### config.mk
export PLATFORM = asap7
export DESIGN_NAME = tx
export DESIGN_NICKNAME = d
export VERILOG_FILES = /design/src/rtl/tx_pkg.sv /design/src/rtl/tx_fifo.sv /design/src/rtl/tx.sv
export SDC_FILE = /design/constraint.sdc
export NUM_CORES = 1
export LEC_CHECK = 0
export BUFFER_PORTS_ARGS = -buffer_cell BUFx4_ASAP7_75t_R
export CAP_MARGIN = 30
export CORE_ASPECT_RATIO = 1.25
export CORE_MARGIN = 2.5
export CORE_UTILIZATION = 55
export CORNER = BC
export CTS_CLUSTER_DIAMETER = 5
export CTS_CLUSTER_SIZE = 12
export DETAILED_ROUTE_END_ITERATION = 6
export PLACE_DENSITY = 0.78
export SYNTH_ARGS = -nofsm -noshare
export SYNTH_HDL_FRONTEND = slang
export SYNTH_HIERARCHICAL = 1
export SYNTH_MINIMUM_KEEP_SIZE = 0
export SYNTH_SLANG_ARGS = --single-unit
### constraint.sdc
# times in ps, capacitances in fF
create_clock -name clk -period 290 [get_ports clk]
set_clock_uncertainty 15 [all_clocks]
set_input_delay 43.5 -clock clk [delete_from_list [all_inputs] [get_ports clk]]
set_output_delay 43.5 -clock clk [all_outputs]
set_load 2 [all_outputs]
### src/rtl/tx_pkg.sv
// ============================================================================
// Module : tx_pkg
// Brief  : Shared item/frame types and widths for the serial link transmitter.
// Rev    : 1.0 - initial release
// ============================================================================
`timescale 1ns/1ps
`default_nettype none

`ifndef SIZE
`define SIZE 8
`endif

package tx_pkg;

    localparam int ITEM_W  = `SIZE;
    localparam int FRAME_W = `SIZE + 2;
    localparam int CNT_W   = $clog2(`SIZE + 2);

    typedef logic [ITEM_W-1:0]  item_t;
    typedef logic [FRAME_W-1:0] frame_t;

    // Frame leaves LSB first: head 1, data LSB first, trailing 0.
    function automatic frame_t build_frame(input item_t item);
        return {1'b0, item, 1'b1};
    endfunction

endpackage

`default_nettype wire

### src/rtl/tx_fifo.sv
// ============================================================================
// Module : tx_fifo
// Brief  : DEPTH x item first-word-fallthrough FIFO, sync active-low reset.
// Rev    : 1.0 - initial release
// ============================================================================
`timescale 1ns/1ps
`default_nettype none

module tx_fifo
    import tx_pkg::*;
#(
    parameter int DEPTH = 2
) (
    input  logic  clk,
    input  logic  reset,
    input  logic  wr_en,
    input  item_t din,
    input  logic  rd_en,
    output item_t dout,
    output logic  full,
    output logic  empty
);

    localparam int AW = $clog2(DEPTH);

    // Pointers carry one extra wrap bit to tell full from empty.
    logic [AW:0] r_wr_ptr;
    logic [AW:0] r_rd_ptr;
    item_t       r_mem [DEPTH];
    logic        w_wr;
    logic        w_rd;

    assign w_wr = wr_en & ~full;
    assign w_rd = rd_en & ~empty;

    always_ff @(posedge clk) begin
        if (!reset) begin
            r_wr_ptr <= '0;
            r_rd_ptr <= '0;
        end else begin
            if (w_wr) r_wr_ptr <= r_wr_ptr + 1'b1;
            if (w_rd) r_rd_ptr <= r_rd_ptr + 1'b1;
        end
    end

    always_ff @(posedge clk) begin
        if (w_wr) r_mem[r_wr_ptr[AW-1:0]] <= din;
    end

    assign dout  = r_mem[r_rd_ptr[AW-1:0]];
    assign empty = (r_wr_ptr == r_rd_ptr);
    assign full  = (r_wr_ptr[AW] != r_rd_ptr[AW]) &&
                   (r_wr_ptr[AW-1:0] == r_rd_ptr[AW-1:0]);

endmodule

`default_nettype wire

### src/rtl/tx.sv
// ============================================================================
// Module : tx
// Brief  : Parallel-to-serial flit transmitter feeding the downstream rx link.
// Rev    : 1.0 - initial release
// ============================================================================
`timescale 1ns/1ps
`default_nettype none

module tx
    import tx_pkg::*;
#(
    parameter int DEPTH = 2
) (
    input  logic  clk,
    input  logic  reset,
    input  logic  valid_in,
    output logic  ready,
    input  item_t parallel_in,
    input  logic  channel_busy,
    output logic  serial_out,
    output logic  tx_active
);

    localparam logic [1:0] ST_IDLE = 2'd0;
    localparam logic [1:0] ST_SEND = 2'd1;
    localparam logic [1:0] ST_WAIT = 2'd2;

    localparam logic [CNT_W-1:0] LAST_CNT = CNT_W'(ITEM_W + 1);

    logic [1:0]       r_state;
    logic [CNT_W-1:0] r_cnt;
    frame_t           r_sh;
    logic             w_full;
    logic             w_empty;
    logic             w_push;
    logic             w_pop;
    item_t            w_head;

    assign ready  = reset & ~w_full;
    assign w_push = valid_in & ready;
    assign w_pop  = (r_state == ST_IDLE) & ~w_empty & ~channel_busy;

    tx_fifo #(
        .DEPTH (DEPTH)
    ) u_fifo (
        .clk   (clk),
        .reset (reset),
        .wr_en (w_push),
        .din   (parallel_in),
        .rd_en (w_pop),
        .dout  (w_head),
        .full  (w_full),
        .empty (w_empty)
    );

    always_ff @(posedge clk) begin
        if (!reset) begin
            r_state <= ST_IDLE;
            r_cnt   <= '0;
            r_sh    <= '0;
        end else begin
            case (r_state)
                ST_IDLE: begin
                    if (w_pop) begin
                        r_sh    <= build_frame(w_head);
                        r_cnt   <= '0;
                        r_state <= ST_SEND;
                    end
                end
                ST_SEND: begin
                    // Counter holds at its last value so it never wraps.
                    r_sh <= r_sh >> 1;
                    if (r_cnt == LAST_CNT) begin
                        r_state <= ST_WAIT;
                    end else begin
                        r_cnt <= r_cnt + 1'b1;
                    end
                end
                ST_WAIT: begin
                    if (!channel_busy) r_state <= ST_IDLE;
                end
                default: r_state <= ST_IDLE;
            endcase
        end
    end

    assign serial_out = r_sh[0];
    assign tx_active  = (r_state == ST_SEND) | (r_state == ST_WAIT);

endmodule

`default_nettype wire

After elaboration in Yosys (flattened, before gate mapping)
Memory sizes are Yosys's and may differ from the RTL's. A register that Yosys moved wholly into a read port is not among the register bits.
Cells that the tools add are included.
{ "totals": {"register_bits": 20, "ram_bits": 16, "inputBits": 12, "output_inout_bits": 3, "word_cells": 48, "mem_count": 1} }
{ "op_classes": {"n_addsub": 3, "n_eq_ne": 10, "muxes": 13, "bitwise": 10, "reduce_logical": 6} }
{ "mem_list": {"columns": ["memory", "words", "word_bits", "read_ports", "rd_clocked_by_memory_dff", "wr", "line_no", "text"], "rows": [
  ["u_fifo.r_mem", 2, 8, 1, 1, 1, "tx_fifo.sv:29", "item_t r_mem [DEPTH];"]
]} }
{ "ops": {"columns": ["cell", "n"], "rows": [
  ["one-hot mux 10 bit (2 select lines)", 1],
  ["two-way mux 10 bit", 1],
  ["two-way mux 4 bit", 2],
  ["one-hot mux 4 bit (2 select lines)", 1],
  ["bitwise AND 1 bit", 6],
  ["two-way mux 2 bit", 3],
  ["inequality test 2 bit (second input constant)", 3],
  ["one-hot mux 2 bit (3 select lines)", 1],
  ["AND reduction 3 bit", 2],
  ["adder 2 x 1 -> 2 bit (second input constant)", 2],
  ["adder 4 x 1 -> 4 bit (second input constant)", 1],
  ["== test 4 bit (second input constant)", 1],
  ["two-way mux 1 bit", 4],
  ["inverter 1 bit", 3],
  ["== test 2 x 1 -> 1 bit (second input constant)", 1],
  ["== test 2 bit", 1],
  ["== test 2 bit (second input constant)", 1],
  ["zero test 2 bit", 1],
  ["inequality test 2 x 1 -> 1 bit (second input constant)", 1],
  ["AND reduction 2 bit", 1],
  ["nonzero test 2 bit", 1],
  ["== test 1 bit", 1],
  ["logical AND 1 bit", 1],
  ["inequality test 1 bit", 1],
  ["bitwise OR 1 bit", 1]
]} }

Logic depth before layout (Yosys ltp)
Gate-level depths: netlist of the first run.
{ "logic_depth": {"ltp_word": 8, "mapped_depth": 9} }

Modules after synthesis
Netlist of the first run, hierarchy kept.
{ "by_module_without_submodules": {"columns": ["module", "instances", "cells_per_inst", "area_each_um2", "seq_area_each_um2"], "rows": [
  ["tx_fifo", 1, 116, 16.228, 6.124],
  ["tx", 1, 103, 12.131, 4.374]
]} }

Least setup slack after synthesis of the first run
OpenSTA, ideal clock, no wires.
{ "synth_path": {"path_kind": "reg-to-reg", "start": "reg u_fifo.r_wr_ptr[1]", "end": "reg u_fifo.r_rd_ptr[1]", "arrival_ps": 201.7, "slack_ps": 63.2, "path_stages_with_launch": 9, "n_path_buf": 1, "synth_period_minus_slack_ps": 226.8, "cell_sequence": "DFFHQNx1 -> XNOR2x2 -> AND2x2 -> INVx1 -> AND4x1 -> BUFx3 -> INVx1 -> OR4x1 -> OA211x2"} }
{ "synth_via": {"elab_chain_cells": 5} }
{ "synth_rtl": {"columns": ["item", "line_no", "text"], "rows": [
  ["from (decl)", "tx_fifo.sv:27", "logic [AW:0] r_wr_ptr;"],
  ["from (signal assigned)", "tx_fifo.sv:41", "if (w_wr) r_wr_ptr <= r_wr_ptr + 1'b1;"],
  ["== test 2 bit", "tx_fifo.sv:51", "assign empty = (r_wr_ptr == r_rd_ptr);"],
  ["net w_empty", "tx.sv:34", "logic w_empty;"],
  ["inverter 1 bit", "tx.sv:41", "assign w_pop = (r_state == ST_IDLE) & ~w_empty & ~channel_busy;"],
  ["bitwise AND 1 bit (2 in series)", "tx.sv:41", null],
  ["net w_pop", "tx.sv:36", "logic w_pop;"],
  ["bitwise AND 1 bit", "tx_fifo.sv:34", "assign w_rd = rd_en & ~empty;"],
  ["to (signal assigned)", "tx_fifo.sv:42", "if (w_rd) r_rd_ptr <= r_rd_ptr + 1'b1;"],
  ["to (decl)", "tx_fifo.sv:28", "logic [AW:0] r_rd_ptr;"]
]} }
The timed path passes the listed nets, and every way through them passes these cells.
A chain may end at the register's enable or synchronous reset.

Worst setup path in the final report of the first run
{ "layout_path": {"start": "reg u_fifo.r_wr_ptr[1]", "end": "out ready"} }
{ "layout_via": {"elab_chain_cells": 4} }
{ "layout_rtl": {"columns": ["item", "line_no", "text"], "rows": [
  ["inequality test 1 bit", "tx_fifo.sv:52", "assign full = (r_wr_ptr[AW] != r_rd_ptr[AW]) &&"],
  ["logical AND 1 bit", "tx_fifo.sv:52", null],
  ["net w_full", "tx.sv:33", "logic w_full;"],
  ["inverter 1 bit", "tx.sv:39", "assign ready = reset & ~w_full;"],
  ["bitwise AND 1 bit", "tx.sv:39", null],
  ["to (decl)", "tx.sv:17", "output logic ready,"]
]} }
The timed path passes the listed nets, and every way through them passes these cells.

==> metrics.log, run 1 <==
[metrics] starting density of the core: 58.9%
[metrics] number of flip-flops and latches in the synthesized netlist: 36
[metrics] wire length per cell: 1.57 um
[metrics] Final min period: 243 ps
[metrics] most frequent cells in the layout: DFFHQNx1_ASAP7_75t_R (36), INVx1_ASAP7_75t_R (31), AND3x1_ASAP7_75t_R (19), NAND2x1_ASAP7_75t_R (17)
[metrics] count of inserted antenna diode cells: 0
[metrics] sum of buffers and inverters on the critical path: 2
[metrics] Period Utilization, post-route: 83.7%
[metrics] number of global-route vias before repair: 1,690
[metrics] global-route wire length before repair: 763 um
[metrics] clock latency reported for the late side of the worst-skew pair: 38 ps
[metrics] maximum fanout count along the critical path: 5
[metrics] Worst path max stage delay: 55 ps
[metrics] Post-Route Setup TNS: 0 ps
[metrics] Nets: 243
[metrics] Setup crit start kind: register
[metrics] Max transition margin: 69.3%
[metrics] Final Hold Violating Endpoints: 0
[metrics] worst path arrival time: 184 ps
[metrics] status: finished, final reports clean
[metrics] Layout area overhead: 9.15%
[metrics] static leakage power: 18.4 nW
[metrics] data required time of the critical path: 232 ps
[metrics] routed length on M3: 215 um
[metrics] IO Port Bufs: 14
[metrics] Critical Setup Path Class: reg2out
[metrics] total number of placement rows: 28
[metrics] register area share after synthesis: 37.0%
[metrics] predominant post-synthesis flop cell: DFFHQNx1_ASAP7_75t_R
[metrics] Setup-failing EPs final: 0
[metrics] pins over their slew limit: 0
[metrics] I/O Pins: 15
[metrics] total core area: 48.2 um^2
[metrics] IR drop worst, VDD: 2580 uV
[metrics] Max stage delay cell, worst path: DFFHQNx1_ASAP7_75t_R
[metrics] CTS tree: done
[metrics] detail-routed via count per cell: 6.31
[metrics] RSZ-0062 raised after global routing: no
[metrics] layout cell share with drive strength beyond 1: 34.2%
[metrics] number of buffers inserted for hold repair after clock tree synthesis: 0
[metrics] DIE AREA: 149 um^2
[metrics] cell at the root of the clock tree: BUFx2_ASAP7_75t_R
[metrics] largest net degree at the start of global routing: 23
[metrics] max cap viols: 0
[metrics] post-layout util: 64.3%
[metrics] kind of capture point of the worst setup path: output pin
[metrics] Die Wd: 11.4 um
[metrics] Detailed Route WL: 452 um
[metrics] leading cell type in the layout, fill and taps excluded: DFFHQNx1_ASAP7_75t_R
[metrics] Synth Area per Inst: 0.129 um^2
[metrics] # resized after CTS: 0
[metrics] synthesized net count: 231
[metrics] maximum buffer depth of the clock tree: 2
[metrics] post-CTS setup-driven buffer insertion count: 0
[metrics] remaining global-route overflow: 0
[metrics] Syn Std Cell Area: 28.4 um^2
[metrics] number of warnings reported in the yosys synthesis log: 33
[metrics] timing-limited maximum frequency: 4120 MHz
[metrics] total number of H-tree levels: 2
[metrics] amount of wire on M4 after detailed routing: 35 um
[metrics] Final Wtd Congestion: 0.514
[metrics] placed wire-length estimate after detailed placement: 341 um
[metrics] Total GRT Usage: 3.85%
[metrics] slew at the pin closest to its max-slew limit: 98.2 ps
[metrics] sink count of the clock tree: 36
[metrics] async set or reset register ratio after synthesis: 0%
[metrics] cell class contributing the biggest share of worst-path delay: flip-flops
[metrics] antenna violation net count after detailed routing: 0
[metrics] DRC violation count after routing: 0
[metrics] power density of the placed cells: 17,600 mW/mm^2
[metrics] ordered cell list for the critical path: XOR2x1, AND2x2, INVx1, AND2x2, BUFx4
[metrics] die height: 13.0 um
[metrics] length of routed wiring on M2: 184 um
[metrics] count of TritonRoute iterations in the first routing pass: 4
[metrics] vias after detailed routing: 1,810
[metrics] Clock transition at path regs: 23 ps
[metrics] min-delay worst type: in2reg
[metrics] Post-Syn Instances: 219
[metrics] synth unique cells: 33
[metrics] most frequent cell on the critical path: AND2x2_ASAP7_75t_R
[metrics] clock buffers created by TritonCTS: 5
[metrics] initial DRC count: 46
## power by group
| group | leakage, nW | switching [mW] | internal [mW] |
|---|---|---|---|
| Combinational | 12.2 | 0.0785 | 0.0947 |
| Clock | 0.391 | 0.0609 | 0.0398 |
| Sequential | 5.78 | 0.0241 | 0.248 |
## tightest hold or removal path, cell delays in order
cell and delay [ps]:
BUFx4_ASAP7_75t_R 16, NAND2x1_ASAP7_75t_R 9, OAI22x1_ASAP7_75t_R 7
## registers in the layout, summed over array words and instances, names as in the netlist, named ones only
register	count
u_fifo/r_mem	16
r_sh	9
r_cnt	4
r_state	2
u_fifo/r_rd_ptr	2
u_fifo/r_wr_ptr	2
## worst paths after layout
path | startpoint | to | slack (ps) | cells after the start
worst max-delay path | u_fifo/r_wr_ptr[1]$_SDFFE_PN0P_ | ready | 47 | 5
worst min-delay path | parallel_in[6] | u_fifo/r_mem[0][6]$_DFFE_PP_ | 10 | 3
worst min register to register | u_fifo/r_mem[0][0]$_DFFE_PP_ | u_fifo/r_mem[0][0]$_DFFE_PP_ | 22 | 1
worst max register to register | u_fifo/r_wr_ptr[1]$_SDFFE_PN0P_ | u_fifo/r_wr_ptr[1]$_SDFFE_PN0P_ | 58 | 7
## area by class of cell
type,instances,area (um^2)
multi-input cells,138,15.1
well taps,56,1.63
flip-flops and latches,36,10.5
inverters,33,1.47
clock buffers,7,0.598
repair buffers,17,1.69
fillers,270,17.2
## logic make-up after synthesis
group           count (synthesis)  synth area share (%)
flops                          36                  37.0
simple gates                   65                  21.3
compound gates                 69                  29.5
buf+inv                        45                  9.87
xor+xnor                        4                  2.31
## through the flow
stage	worst slack [ps]	power, mW	instance area, um^2	std cells	hold slack [ps]
floorplan	63.2	0.436	28.4	219	20.8
global placement	56.6	0.452	30.4	280	21.7
detailed placement	53.2	0.453	30.4	280	22.0
CTS	46.2	0.548	31.0	287	9.31
global route	39.2	0.564	31.0	287	7.03
finish	47.4	0.546	31.0	287	10.4
## per-layer routing
metal,up-vias,global-route usage (%),share of wire [%]
M7,-,0,0
M6,0,0,0
M5,0,1.47,3.5
M4,16,1.87,7.7
M3,66,7.42,48
M2,956,8.01,41
M1,772,-,-
## cells in the mapped netlist (3+ instances only)
master	n	area [um^2]
AND2x2_ASAP7_75t_R	12	1.05
AND3x1_ASAP7_75t_R	19	1.66
AND4x1_ASAP7_75t_R	3	0.306
AO21x1_ASAP7_75t_R	16	1.40
AO22x1_ASAP7_75t_R	8	1.05
BUFx2_ASAP7_75t_R	5	0.365
BUFx3_ASAP7_75t_R	3	0.262
BUFx6f_ASAP7_75t_R	3	0.437
DFFHQNx1_ASAP7_75t_R	36	10.5
INVx1_ASAP7_75t_R	31	1.36
NAND2x1_ASAP7_75t_R	17	1.49
NOR2x1_ASAP7_75t_R	4	0.350
OA211x2_ASAP7_75t_R	10	1.17
OA21x2_ASAP7_75t_R	16	1.63
OA31x2_ASAP7_75t_R	4	0.875
OAI22x1_ASAP7_75t_R	8	1.17
(Power assumes the default switching activity.)
==> run 2: changes to the inputs <==
--- a/config.mk
+++ b/config.mk
@@ -5,16 +5,17 @@
 export SDC_FILE = /design/constraint.sdc
 export NUM_CORES = 1
 export LEC_CHECK = 0
+export ABC_AREA = 1
 export BUFFER_PORTS_ARGS = -buffer_cell BUFx4_ASAP7_75t_R
 export CAP_MARGIN = 30
 export CORE_ASPECT_RATIO = 1.25
 export CORE_MARGIN = 2.5
-export CORE_UTILIZATION = 55
+export CORE_UTILIZATION = 54
 export CORNER = BC
 export CTS_CLUSTER_DIAMETER = 5
 export CTS_CLUSTER_SIZE = 12
 export DETAILED_ROUTE_END_ITERATION = 6
-export PLACE_DENSITY = 0.78
+export PLACE_DENSITY = 0.8
 export SYNTH_ARGS = -nofsm -noshare
 export SYNTH_HDL_FRONTEND = slang
 export SYNTH_HIERARCHICAL = 1
==> constraint.sdc (replaced) <==
# times in ps, capacitances in fF
create_clock -name clk -period 203 [get_ports clk]
set_clock_uncertainty 15 [all_clocks]
set_input_delay 30.45 -clock clk [delete_from_list [all_inputs] [get_ports clk]]
set_output_delay 30.45 -clock clk [all_outputs]
set_load 2 [all_outputs]
==> run 2 against run 1 <==
Effect of this change:
- the run now ends with negative setup slack unresolved
- synthesized cell count is 0.91% higher
- worst hold slack lost 5.7 ps
- routed wire length fell by 4.9%
- core utilization up 4.8 points
- global-route usage is 0.25 points lower
- largest power group unchanged
- highest routed layer unchanged
==> metrics.log, run 2 <==
[metrics] status: complete, but fails checks (was finished, final reports clean)
[metrics] violations in the final reports: negative setup slack
[metrics] hold wc startpoint: parallel_in[7] (was parallel_in[6])
[metrics] synthesized net count: 233 (was 231)
[metrics] maximum buffer depth of the clock tree: 2 (unchanged)
[metrics] Layout Cell Area excl Fill: 35.3 um^2 (was 31.0 um^2)
[metrics] top-area cell type share of the netlist area: 35.5% (was 37.0%)
[metrics] number of flip-flops and latches in the synthesized netlist: 36 (unchanged)
[metrics] complex-gate fraction of the synthesized area: 25.8% (was 29.5%)
[metrics] Largest register FFs: 16 (unchanged)
[metrics] wire length per cell: 1.33 um (was 1.57 um)
[metrics] die height: 13.3 um (was 13.0 um)
[metrics] async set or reset register ratio after synthesis: 0% (unchanged)
[metrics] data required time of the critical path: 216 ps (was 232 ps)
[metrics] reg2reg setup slack: -7 ps (was 58 ps)
[metrics] number of warnings reported in the yosys synthesis log: 33 (unchanged)
[metrics] most frequent cell after synthesis: DFFHQNx1_ASAP7_75t_R (unchanged)
[metrics] register area share after synthesis: 35.5% (was 37.0%)
[metrics] Int Power: 0.509 mW (was 0.383 mW)
[metrics] Final Wtd Congestion: 0.533 (was 0.514)
[metrics] Critical Setup Path Class: reg2reg (was reg2out)
[metrics] max cap viols: 0 (unchanged)
[metrics] min-delay worst type: in2reg (unchanged)
[metrics] Total GRT Usage: 3.60% (was 3.85%)
[metrics] Post-Syn Instances: 221 (was 219)
[metrics] layout cell share with drive strength beyond 1: 32.8% (was 34.2%)
[metrics] global-route wire length before repair: 755 um (was 763 um)
[metrics] pins over their slew limit: 0 (unchanged)
[metrics] timing-limited maximum frequency: 4770 MHz
[metrics] Detailed Route WL: 430 um (was 452 um)
[metrics] CTS tree: done (unchanged)
[metrics] M4 usage: 1.78% (was 1.87%)
[metrics] number of global-route vias before repair: 1,783 (was 1,690)
[metrics] predominant post-synthesis flop cell: DFFHQNx1_ASAP7_75t_R (unchanged)
[metrics] antenna violation net count after detailed routing: 0 (unchanged)
[metrics] leading cell type in the layout, fill and taps excluded: DFFHQNx1_ASAP7_75t_R (unchanged)
[metrics] ordered cell list for the critical path: XOR2x2, NOR2x1, NOR2x1, AND2x4, NAND2x2, AOI21x1, BUFx6f, NAND2x1, OAI21x1 (was XOR2x1, AND2x2, INVx1, AND2x2, BUFx4)
[metrics] clock latency reported for the late side of the worst-skew pair: 38 ps (about the same)
[metrics] most frequent cells in the layout: DFFHQNx1_ASAP7_75t_R (36), OAI21x1_ASAP7_75t_R (32), NAND2x1_ASAP7_75t_R (29), INVx1_ASAP7_75t_R (19), NOR2x1_ASAP7_75t_R (19) (was DFFHQNx1_ASAP7_75t_R (36), INVx1_ASAP7_75t_R (31), AND3x1_ASAP7_75t_R (19), NAND2x1_ASAP7_75t_R (17))
[metrics] total number of H-tree levels: 2 (unchanged)
[metrics] Syn Std Cell Area: 29.6 um^2 (was 28.4 um^2)
[metrics] placed wire-length estimate after detailed placement: 326 um (was 341 um)
[metrics] Setup WS post-layout: -6.68 ps (was 47.4 ps)
[metrics] clock network fraction of total power: 19.3% (was 18.4%)
[metrics] Max transition margin: 78.1% (was 69.3%)
[metrics] Setup crit start kind: register (unchanged)
[metrics] worst path arrival time: 222 ps (was 184 ps)
[metrics] initial DRC count: 32 (was 46)
[metrics] GRT M3 Usage: 7.08% (was 7.42%)
[metrics] DRC violation count after routing: 0 (unchanged)
[metrics] remaining global-route overflow: 0 (unchanged)
[metrics] count of TritonRoute iterations in the first routing pass: 2 (was 4)
[metrics] total core area: 51.2 um^2 (was 48.2 um^2)
[metrics] post-place instance area: 33.1 um^2 (was 30.4 um^2)
[metrics] endpoint of the worst-slack reg-to-reg timing path: u_fifo/r_mem[1][2]$_DFFE_PP_ (was u_fifo/r_wr_ptr[1]$_SDFFE_PN0P_)
[metrics] Synth Area per Inst: 0.134 um^2 (was 0.129 um^2)
[metrics] total number of placement rows: 29 (was 28)
[metrics] detail-routed via count per cell: 5.54 (was 6.31)
[metrics] Period Utilization, post-route: 103%
[metrics] post-route total power: 0.754 mW (was 0.546 mW)
[metrics] sequential share of power: 51.5% (was 49.8%)
[metrics] most frequent cell on the critical path: NOR2x1_ASAP7_75t_R (was AND2x2_ASAP7_75t_R)
[metrics] Max stage delay cell, worst path: DFFHQNx1_ASAP7_75t_R (unchanged)
[metrics] Die Wd: 11.6 um (was 11.4 um)
[metrics] kind of capture point of the worst setup path: register (was output pin)
[metrics] power density of the placed cells: 21,300 mW/mm^2 (was 17,600 mW/mm^2)
[metrics] IR drop worst, VDD: 4720 uV (was 2580 uV)
[metrics] pre-CTS setup slack: -4.55 ps (was 53.2 ps)
[metrics] critical register-to-register path startpoint: u_fifo/r_wr_ptr[0]$_SDFFE_PN0P_ (was u_fifo/r_wr_ptr[1]$_SDFFE_PN0P_)
[metrics] static leakage power: 22.1 nW (was 18.4 nW)
[metrics] Worst path max stage delay: 50 ps (was 55 ps)
[metrics] dominant combinational cell family by area after synthesis: simple AND/OR/NAND/NOR gates (was compound AO/OA/AOI/OAI gates)
[metrics] cell type contributing the most total cell area after synthesis: DFFHQNx1_ASAP7_75t_R (unchanged)
[metrics] IO Port Bufs: 14 (unchanged)
[metrics] vias after detailed routing: 1,789 (was 1,810)
[metrics] Clock transition at path regs: 24 ps (was 23 ps)
[metrics] Post-synth top cells: DFFHQNx1_ASAP7_75t_R (36), OAI21x1_ASAP7_75t_R (32), NAND2x1_ASAP7_75t_R (31) (was DFFHQNx1_ASAP7_75t_R (36), INVx1_ASAP7_75t_R (31), AND3x1_ASAP7_75t_R (19))
[metrics] relative contribution of combinational cells to total power: 29.2% (was 31.7%)
[metrics] Final min period: 210 ps
[metrics] Nets: 276 (was 243)
[metrics] most crowded layer after global routing: M2 (unchanged)
[metrics] starting density of the core: 57.8% (was 58.9%)
[metrics] end of the worst hold path: u_fifo/r_mem[1][7]$_DFFE_PP_ (was u_fifo/r_mem[0][6]$_DFFE_PP_)
[metrics] count of inserted antenna diode cells: 0 (unchanged)
[metrics] DIE AREA: 154 um^2 (was 149 um^2)
[metrics] synth top area cells: DFFHQNx1_ASAP7_75t_R (36%), OAI21x1_ASAP7_75t_R (13%), NAND2x1_ASAP7_75t_R (9.2%) (was DFFHQNx1_ASAP7_75t_R (37%), AND3x1_ASAP7_75t_R (5.9%), OA21x2_ASAP7_75t_R (5.8%))
[metrics] cell depth of the worst flop-to-flop path: 9 (was 7)
[metrics] largest net degree at the start of global routing: 17 (was 23)
[metrics] sink count of the clock tree: 36 (unchanged)
[metrics] Final Hold Violating Endpoints: 0 (unchanged)
[metrics] cell depth of the worst hold path: 4 (was 3)
[metrics] slew at the pin closest to its max-slew limit: 70.2 ps (was 98.2 ps)
[metrics] worst hold margin: 4.70 ps (was 10.4 ps)
[metrics] adder-cell share of the synthesized area: 0% (unchanged)
[metrics] Layout area overhead: 19.4% (was 9.15%)
[metrics] Setup-failing EPs final: 12 (was 0)
[metrics] GR Util M2: 7.18% (was 8.01%)
[metrics] maximum fanout count along the critical path: 8 (was 5)
[metrics] cell at the root of the clock tree: BUFx2_ASAP7_75t_R (unchanged)
[metrics] reported net switching power: 0.244 mW (was 0.163 mW)
[metrics] clock buffers created by TritonCTS: 5 (unchanged)
[metrics] synth unique cells: 23 (was 33)
[metrics] I/O Pins: 15 (unchanged)
[metrics] RSZ-0062 raised after global routing: yes (was no)
[metrics] basic-gate share of the synthesized area counting and, or, nand and nor cells: 26.6% (was 21.3%)
[metrics] fraction of power spent switching nets: 32.4% (was 29.9%)
[metrics] parity-gate share of the synthesized area counting xor and xnor cells: 3.85% (was 2.31%)
-- run 2: cell types whose count changed after synthesis, sizes merged, moves of 6 or more --
cell	previous run	this run
AOI21	2	18
NOR2	4	21
INV	33	23
NAND2	19	35
NAND3	0	12
OA211	10	0
AO22	9	0
OAI22	8	0
OA21	16	10
AO21	16	9
AND2	14	5
AND3	19	3
OAI21	1	32
-- run 2: timing repair --
item,in CTS,in global routing
gates cloned,2,1
hold buffers,9,0
hold endpoints to repair,22,0
resized for setup,8,1
pin swaps,3,2
setup endpoints to repair,14,30
setup buffers,4,1
-- run 2: how the worst max path moves through the flow --
stage               depth (start not counted)                             from                           end
finish                                      9  u_fifo/r_wr_ptr[0]$_SDFFE_PN0P_  u_fifo/r_mem[1][2]$_DFFE_PP_
CTS                                         9  u_fifo/r_rd_ptr[0]$_SDFFE_PN0P_  u_fifo/r_mem[1][7]$_DFFE_PP_
floorplan                                  10  u_fifo/r_wr_ptr[0]$_SDFFE_PN0P_  u_fifo/r_mem[1][7]$_DFFE_PP_
global placement                            9  u_fifo/r_rd_ptr[0]$_SDFFE_PN0P_  u_fifo/r_mem[1][1]$_DFFE_PP_
detailed placement                          9  u_fifo/r_rd_ptr[0]$_SDFFE_PN0P_  u_fifo/r_mem[1][0]$_DFFE_PP_
global route                                9  u_fifo/r_rd_ptr[0]$_SDFFE_PN0P_  u_fifo/r_mem[1][2]$_DFFE_PP_
-- run 2: cell type report --
type / instances / area (um^2)
inverters: 23 / 1.22
flip-flops and latches: 36 / 10.5
well taps: 58 / 1.69
fillers: 267 / 15.8
multi-input cells: 152 / 16.9
clock buffers: 8 / 0.627
repair buffers: 46 / 4.39
-- run 2: through the flow --
step | instances | TNS, ps | util, %
floorplan | 221 | -668 | -
global placement | 298 | -21.8 | 64.7
detailed placement | 298 | -35.8 | 64.7
CTS | 321 | -23.1 | 68.6
global route | 323 | -195 | 69.0
finish | 323 | -47.6 | 69.0
-- run 2: cell families (layout without fill, tap and decap cells) --
group | count (synthesis) | after routing
simple gates | 76 | 76
compound gates | 69 | 69
flops | 36 | 36
buf+inv | 33 | 77
xor+xnor | 7 | 7
-- run 2: routing by layer --
layer | share of wire, % | routed length (um) | vias up
M3 | 49 | 211 | 36
M7 | 0 | 0 | -
M2 | 38 | 165 | 936
M5 | 5.3 | 23 | 0
M1 | - | - | 798
M4 | 6.7 | 29 | 19
M6 | 0 | 0 | 0
-- run 2: power groups by stage --
stage | clock (mW) | sequential, mW | combinational, mW
after floorplan | 0 | 0.394 | 0.182
final | 0.145 | 0.388 | 0.220
after CTS | 0.147 | 0.389 | 0.218
after global placement | 0 | 0.399 | 0.207
after detailed placement | 0 | 0.400 | 0.209
after global routing | 0.155 | 0.391 | 0.233
-- run 2: critical path: cells and delay by family, from the launching register on --
family          cells  cell delay, ps
simple gates        5              55
flops               1              50
buf+inv             1              20
compound gates      2              24
xor+xnor            1              32
==> run 3: changes to the inputs <==
--- a/config.mk
+++ b/config.mk
@@ -6,10 +6,10 @@
 export NUM_CORES = 1
 export LEC_CHECK = 0
 export ABC_AREA = 1
-export BUFFER_PORTS_ARGS = -buffer_cell BUFx4_ASAP7_75t_R
+export BUFFER_PORTS_ARGS = -buffer_cell BUFx2_ASAP7_75t_R
 export CAP_MARGIN = 30
 export CORE_ASPECT_RATIO = 1.25
-export CORE_MARGIN = 2.5
+export CORE_MARGIN = 0.75
 export CORE_UTILIZATION = 54
 export CORNER = BC
 export CTS_CLUSTER_DIAMETER = 5
==> run 3 against run 2 <==
Effect of this change:
- the run still ends with negative setup slack unresolved
- combinational power fell by 2%
- sequential share of layout area rose by 0.16 points
- critical path depth did not move
- non-clock buffer count fell by 1
- clock-buffer cell count fell by 1
- total power rose by 6.7%
- largest power group unchanged
==> metrics.log, run 3 (same netlist as run 2, synthesis figures left out) <==
[metrics] slew at the pin closest to its max-slew limit: 70.2 ps (about the same)
[metrics] DIE AREA: 79.3 um^2 (was 154 um^2)
[metrics] starting density of the core: 55.4% (was 57.8%)
[metrics] top layer reached by signal wires: M5 (unchanged)
[metrics] count of inserted antenna diode cells: 0 (unchanged)
[metrics] length of routed wiring on M2: 150 um (was 165 um)
[metrics] Layout area overhead: 18.8% (was 19.4%)
[metrics] maximum fanout count along the critical path: 7 (was 8)
[metrics] data required time of the critical path: 218 ps (was 216 ps)
[metrics] worst hold margin: 1.54 ps (was 4.70 ps)
[metrics] Nets: 275 (was 276)
[metrics] I/O Pins: 15 (unchanged)
[metrics] routed length on M3: 219 um (was 211 um)
[metrics] min-delay worst type: in2reg (unchanged)
[metrics] sum of buffers and inverters on the critical path: 1 (unchanged)
[metrics] cell class contributing the biggest share of worst-path delay: simple AND/OR/NAND/NOR gates (unchanged)
[metrics] total core area: 53.4 um^2 (was 51.2 um^2)
[metrics] sink count of the clock tree: 36 (unchanged)
[metrics] layout cell share with drive strength beyond 1: 32.2% (was 32.8%)
[metrics] power density of the placed cells: 22,900 mW/mm^2 (was 21,300 mW/mm^2)
[metrics] Critical Setup Path Class: reg2reg (unchanged)
[metrics] total number of H-tree levels: 2 (unchanged)
[metrics] timing-limited maximum frequency: 4910 MHz (was 4770 MHz)
[metrics] RSZ-0062 raised after global routing: yes (unchanged)
[metrics] worst path arrival time: 218 ps (was 222 ps)
[metrics] Worst path max stage delay: 50 ps (about the same)
[metrics] Layout Cell Area excl Fill: 35.1 um^2 (was 35.3 um^2)
[metrics] fraction of power spent switching nets: 31.4% (was 32.4%)
[metrics] detail-routed via count per cell: 5.56 (was 5.54)
[metrics] IO Port Bufs: 14 (unchanged)
[metrics] most frequent cell on the critical path: NOR2x1_ASAP7_75t_R (unchanged)
[metrics] post-layout util: 65.8% (was 69.0%)
[metrics] initial DRC count: 20 (was 32)
[metrics] vias after detailed routing: 1,800 (was 1,789)
[metrics] Setup crit start kind: register (unchanged)
[metrics] kind of capture point of the worst setup path: register (unchanged)
[metrics] count of TritonRoute iterations in the first routing pass: 5 (was 2)
[metrics] Max transition margin: 78.1% (about the same)
[metrics] pins over their slew limit: 0 (unchanged)
[metrics] Setup-failing EPs final: 5 (was 12)
[metrics] Final Wtd Congestion: 0.511 (was 0.533)
[metrics] clock buffers created by TritonCTS: 5 (unchanged)
[metrics] static leakage power: 21.9 nW (was 22.1 nW)
[metrics] total number of placement rows: 30 (was 29)
[metrics] Final Hold Violating Endpoints: 0 (unchanged)
[metrics] remaining global-route overflow: 0 (unchanged)
[metrics] placed wire-length estimate after detailed placement: 298 um (was 326 um)
[metrics] status: complete, but fails checks (unchanged)
[metrics] max cap viols: 0 (unchanged)
[metrics] CTS tree: done (unchanged)
[metrics] die height: 9.77 um (was 13.3 um)
[metrics] DRC violation count after routing: 0 (unchanged)
[metrics] post-route total power: 0.804 mW (was 0.754 mW)
[metrics] relative contribution of combinational cells to total power: 26.8% (was 29.2%)
[metrics] Largest register FFs: 16 (unchanged)
[metrics] clock network fraction of total power: 25.0% (was 19.3%)
[metrics] Setup WS post-layout: -0.681 ps (was -6.68 ps)
[metrics] sequential share of power: 48.2% (was 51.5%)
[metrics] antenna violation net count after detailed routing: 0 (unchanged)
[metrics] IR drop worst, VDD: 3980 uV (was 4720 uV)
[metrics] amount of wire on M4 after detailed routing: 12 um (was 29 um)
[metrics] Detailed Route WL: 390 um (was 430 um)
[metrics] violations in the final reports: negative setup slack (unchanged)
[metrics] Period Utilization, post-route: 100% (was 103%)
[metrics] Max stage delay cell, worst path: DFFHQNx1_ASAP7_75t_R (unchanged)
[metrics] number of global-route vias before repair: 1,727 (was 1,783)
[metrics] Final min period: 204 ps (was 210 ps)
[metrics] Die Wd: 8.12 um (was 11.6 um)
[metrics] ordered cell list for the critical path: XOR2x2, NOR2x1, NOR2x1, AND2x4, NAND2x2, AOI21x1, BUFx6f, NAND2x1, OAI21x1 (unchanged)
[metrics] reported net switching power: 0.252 mW (was 0.244 mW)
[metrics] leading cell type in the layout, fill and taps excluded: DFFHQNx1_ASAP7_75t_R (unchanged)
[metrics] clock latency reported for the late side of the worst-skew pair: 39 ps (was 38 ps)
[metrics] cell at the root of the clock tree: BUFx2_ASAP7_75t_R (unchanged)
[metrics] most frequent cells in the layout: DFFHQNx1_ASAP7_75t_R (36), OAI21x1_ASAP7_75t_R (32), NAND2x1_ASAP7_75t_R (30), BUFx2_ASAP7_75t_R (28) (was DFFHQNx1_ASAP7_75t_R (36), OAI21x1_ASAP7_75t_R (32), NAND2x1_ASAP7_75t_R (29), INVx1_ASAP7_75t_R (19), NOR2x1_ASAP7_75t_R (19))
[metrics] largest net degree at the start of global routing: 17 (unchanged)
[metrics] wire length per cell: 1.20 um (was 1.33 um)
[metrics] Clock transition at path regs: 27 ps (was 24 ps)
[metrics] post-place instance area: 32.9 um^2 (was 33.1 um^2)
[metrics] global-route wire length before repair: 681 um (was 755 um)
[metrics] maximum buffer depth of the clock tree: 2 (unchanged)
[metrics] Int Power: 0.552 mW (was 0.509 mW)
[metrics] Total GRT Usage: 6.45% (was 3.60%)
==> run 3: changes by cell type in the layout (fill, tap and decap cells not counted) <==
cell,before,now
BUFx4f_ASAP7_75t_R,2,0
NAND2x1_ASAP7_75t_R,29,30
NAND2x2_ASAP7_75t_R,6,5
INVx5_ASAP7_75t_R,0,1
BUFx12_ASAP7_75t_R,0,2
BUFx4_ASAP7_75t_R,13,0
BUFx2_ASAP7_75t_R,17,28
==> run 3: path summary, 6_finish.rpt <==
path / from / end / slack [ps] / cells after the start
setup / recovery: u_fifo/r_wr_ptr[0]$_SDFFE_PN0P_ / u_fifo/r_mem[1][1]$_DFFE_PP_ / -0.7 / 9
hold / removal: parallel_in[3] / u_fifo/r_mem[1][3]$_DFFE_PP_ / 2 / 4
setup reg to reg: u_fifo/r_wr_ptr[0]$_SDFFE_PN0P_ / u_fifo/r_mem[1][1]$_DFFE_PP_ / -0.7 / 9
hold reg to reg: u_fifo/r_mem[1][0]$_DFFE_PP_ / u_fifo/r_mem[1][0]$_DFFE_PP_ / 22 / 1
==> run 3: metal layers <==
layer,up-vias,track usage (%)
M6,0,0
M1,795,-
M3,34,14.4
M4,12,2.13
M2,959,12.5
M7,-,0
M5,0,2.09
==> run 3: what timing repair did <==
item                                    in CTS  in global routing
resized for setup                            1                  4
endpoints found under the setup margin       8                 30
gates cloned                                 1                  1
endpoints found under the hold margin       16                  0
hold buffers                                 9                  0
pin swaps                                    3                  7
setup buffers                                0                  3
==> run 3: tightest hold or removal path: stages <==
cell                 delay, ps
BUFx2_ASAP7_75t_R           10
BUFx2_ASAP7_75t_R           14
NAND2x1_ASAP7_75t_R          9
OAI21x1_ASAP7_75t_R          5
==> run 3: final cells by class <==
| class | instances | area [um^2] |
|---|---|---|
| multi-input cells | 152 | 16.8 |
| clock inverters | 1 | 0.102 |
| repair buffers | 45 | 3.89 |
| fillers | 281 | 18.2 |
| flip-flops and latches | 36 | 10.5 |
| clock buffers | 7 | 0.831 |
| inverters | 23 | 1.22 |
| well taps | 60 | 1.75 |
==> run 3: power by group through the flow <==
stage          Sequential [mW]  Clock, mW  Combinational [mW]
2_1_floorplan            0.394          0               0.182
3_3_place_gp             0.399          0               0.203
3_5_place_dp             0.399          0               0.205
4_1_cts                  0.388      0.204               0.210
5_1_grt                  0.390      0.212               0.227
6_report                 0.388      0.201               0.216
==> run 3: per-stage QoR <==
step | instances | TNS, ps | worst slack, ps
3_5_place_dp | 302 | -23.7 | -3.19
6_report | 324 | -2.08 | -0.681
2_1_floorplan | 221 | -668 | -47.9
5_1_grt | 324 | -125 | -7.99
3_3_place_gp | 302 | -8.84 | -1.84
4_1_cts | 320 | -4.19 | -0.982
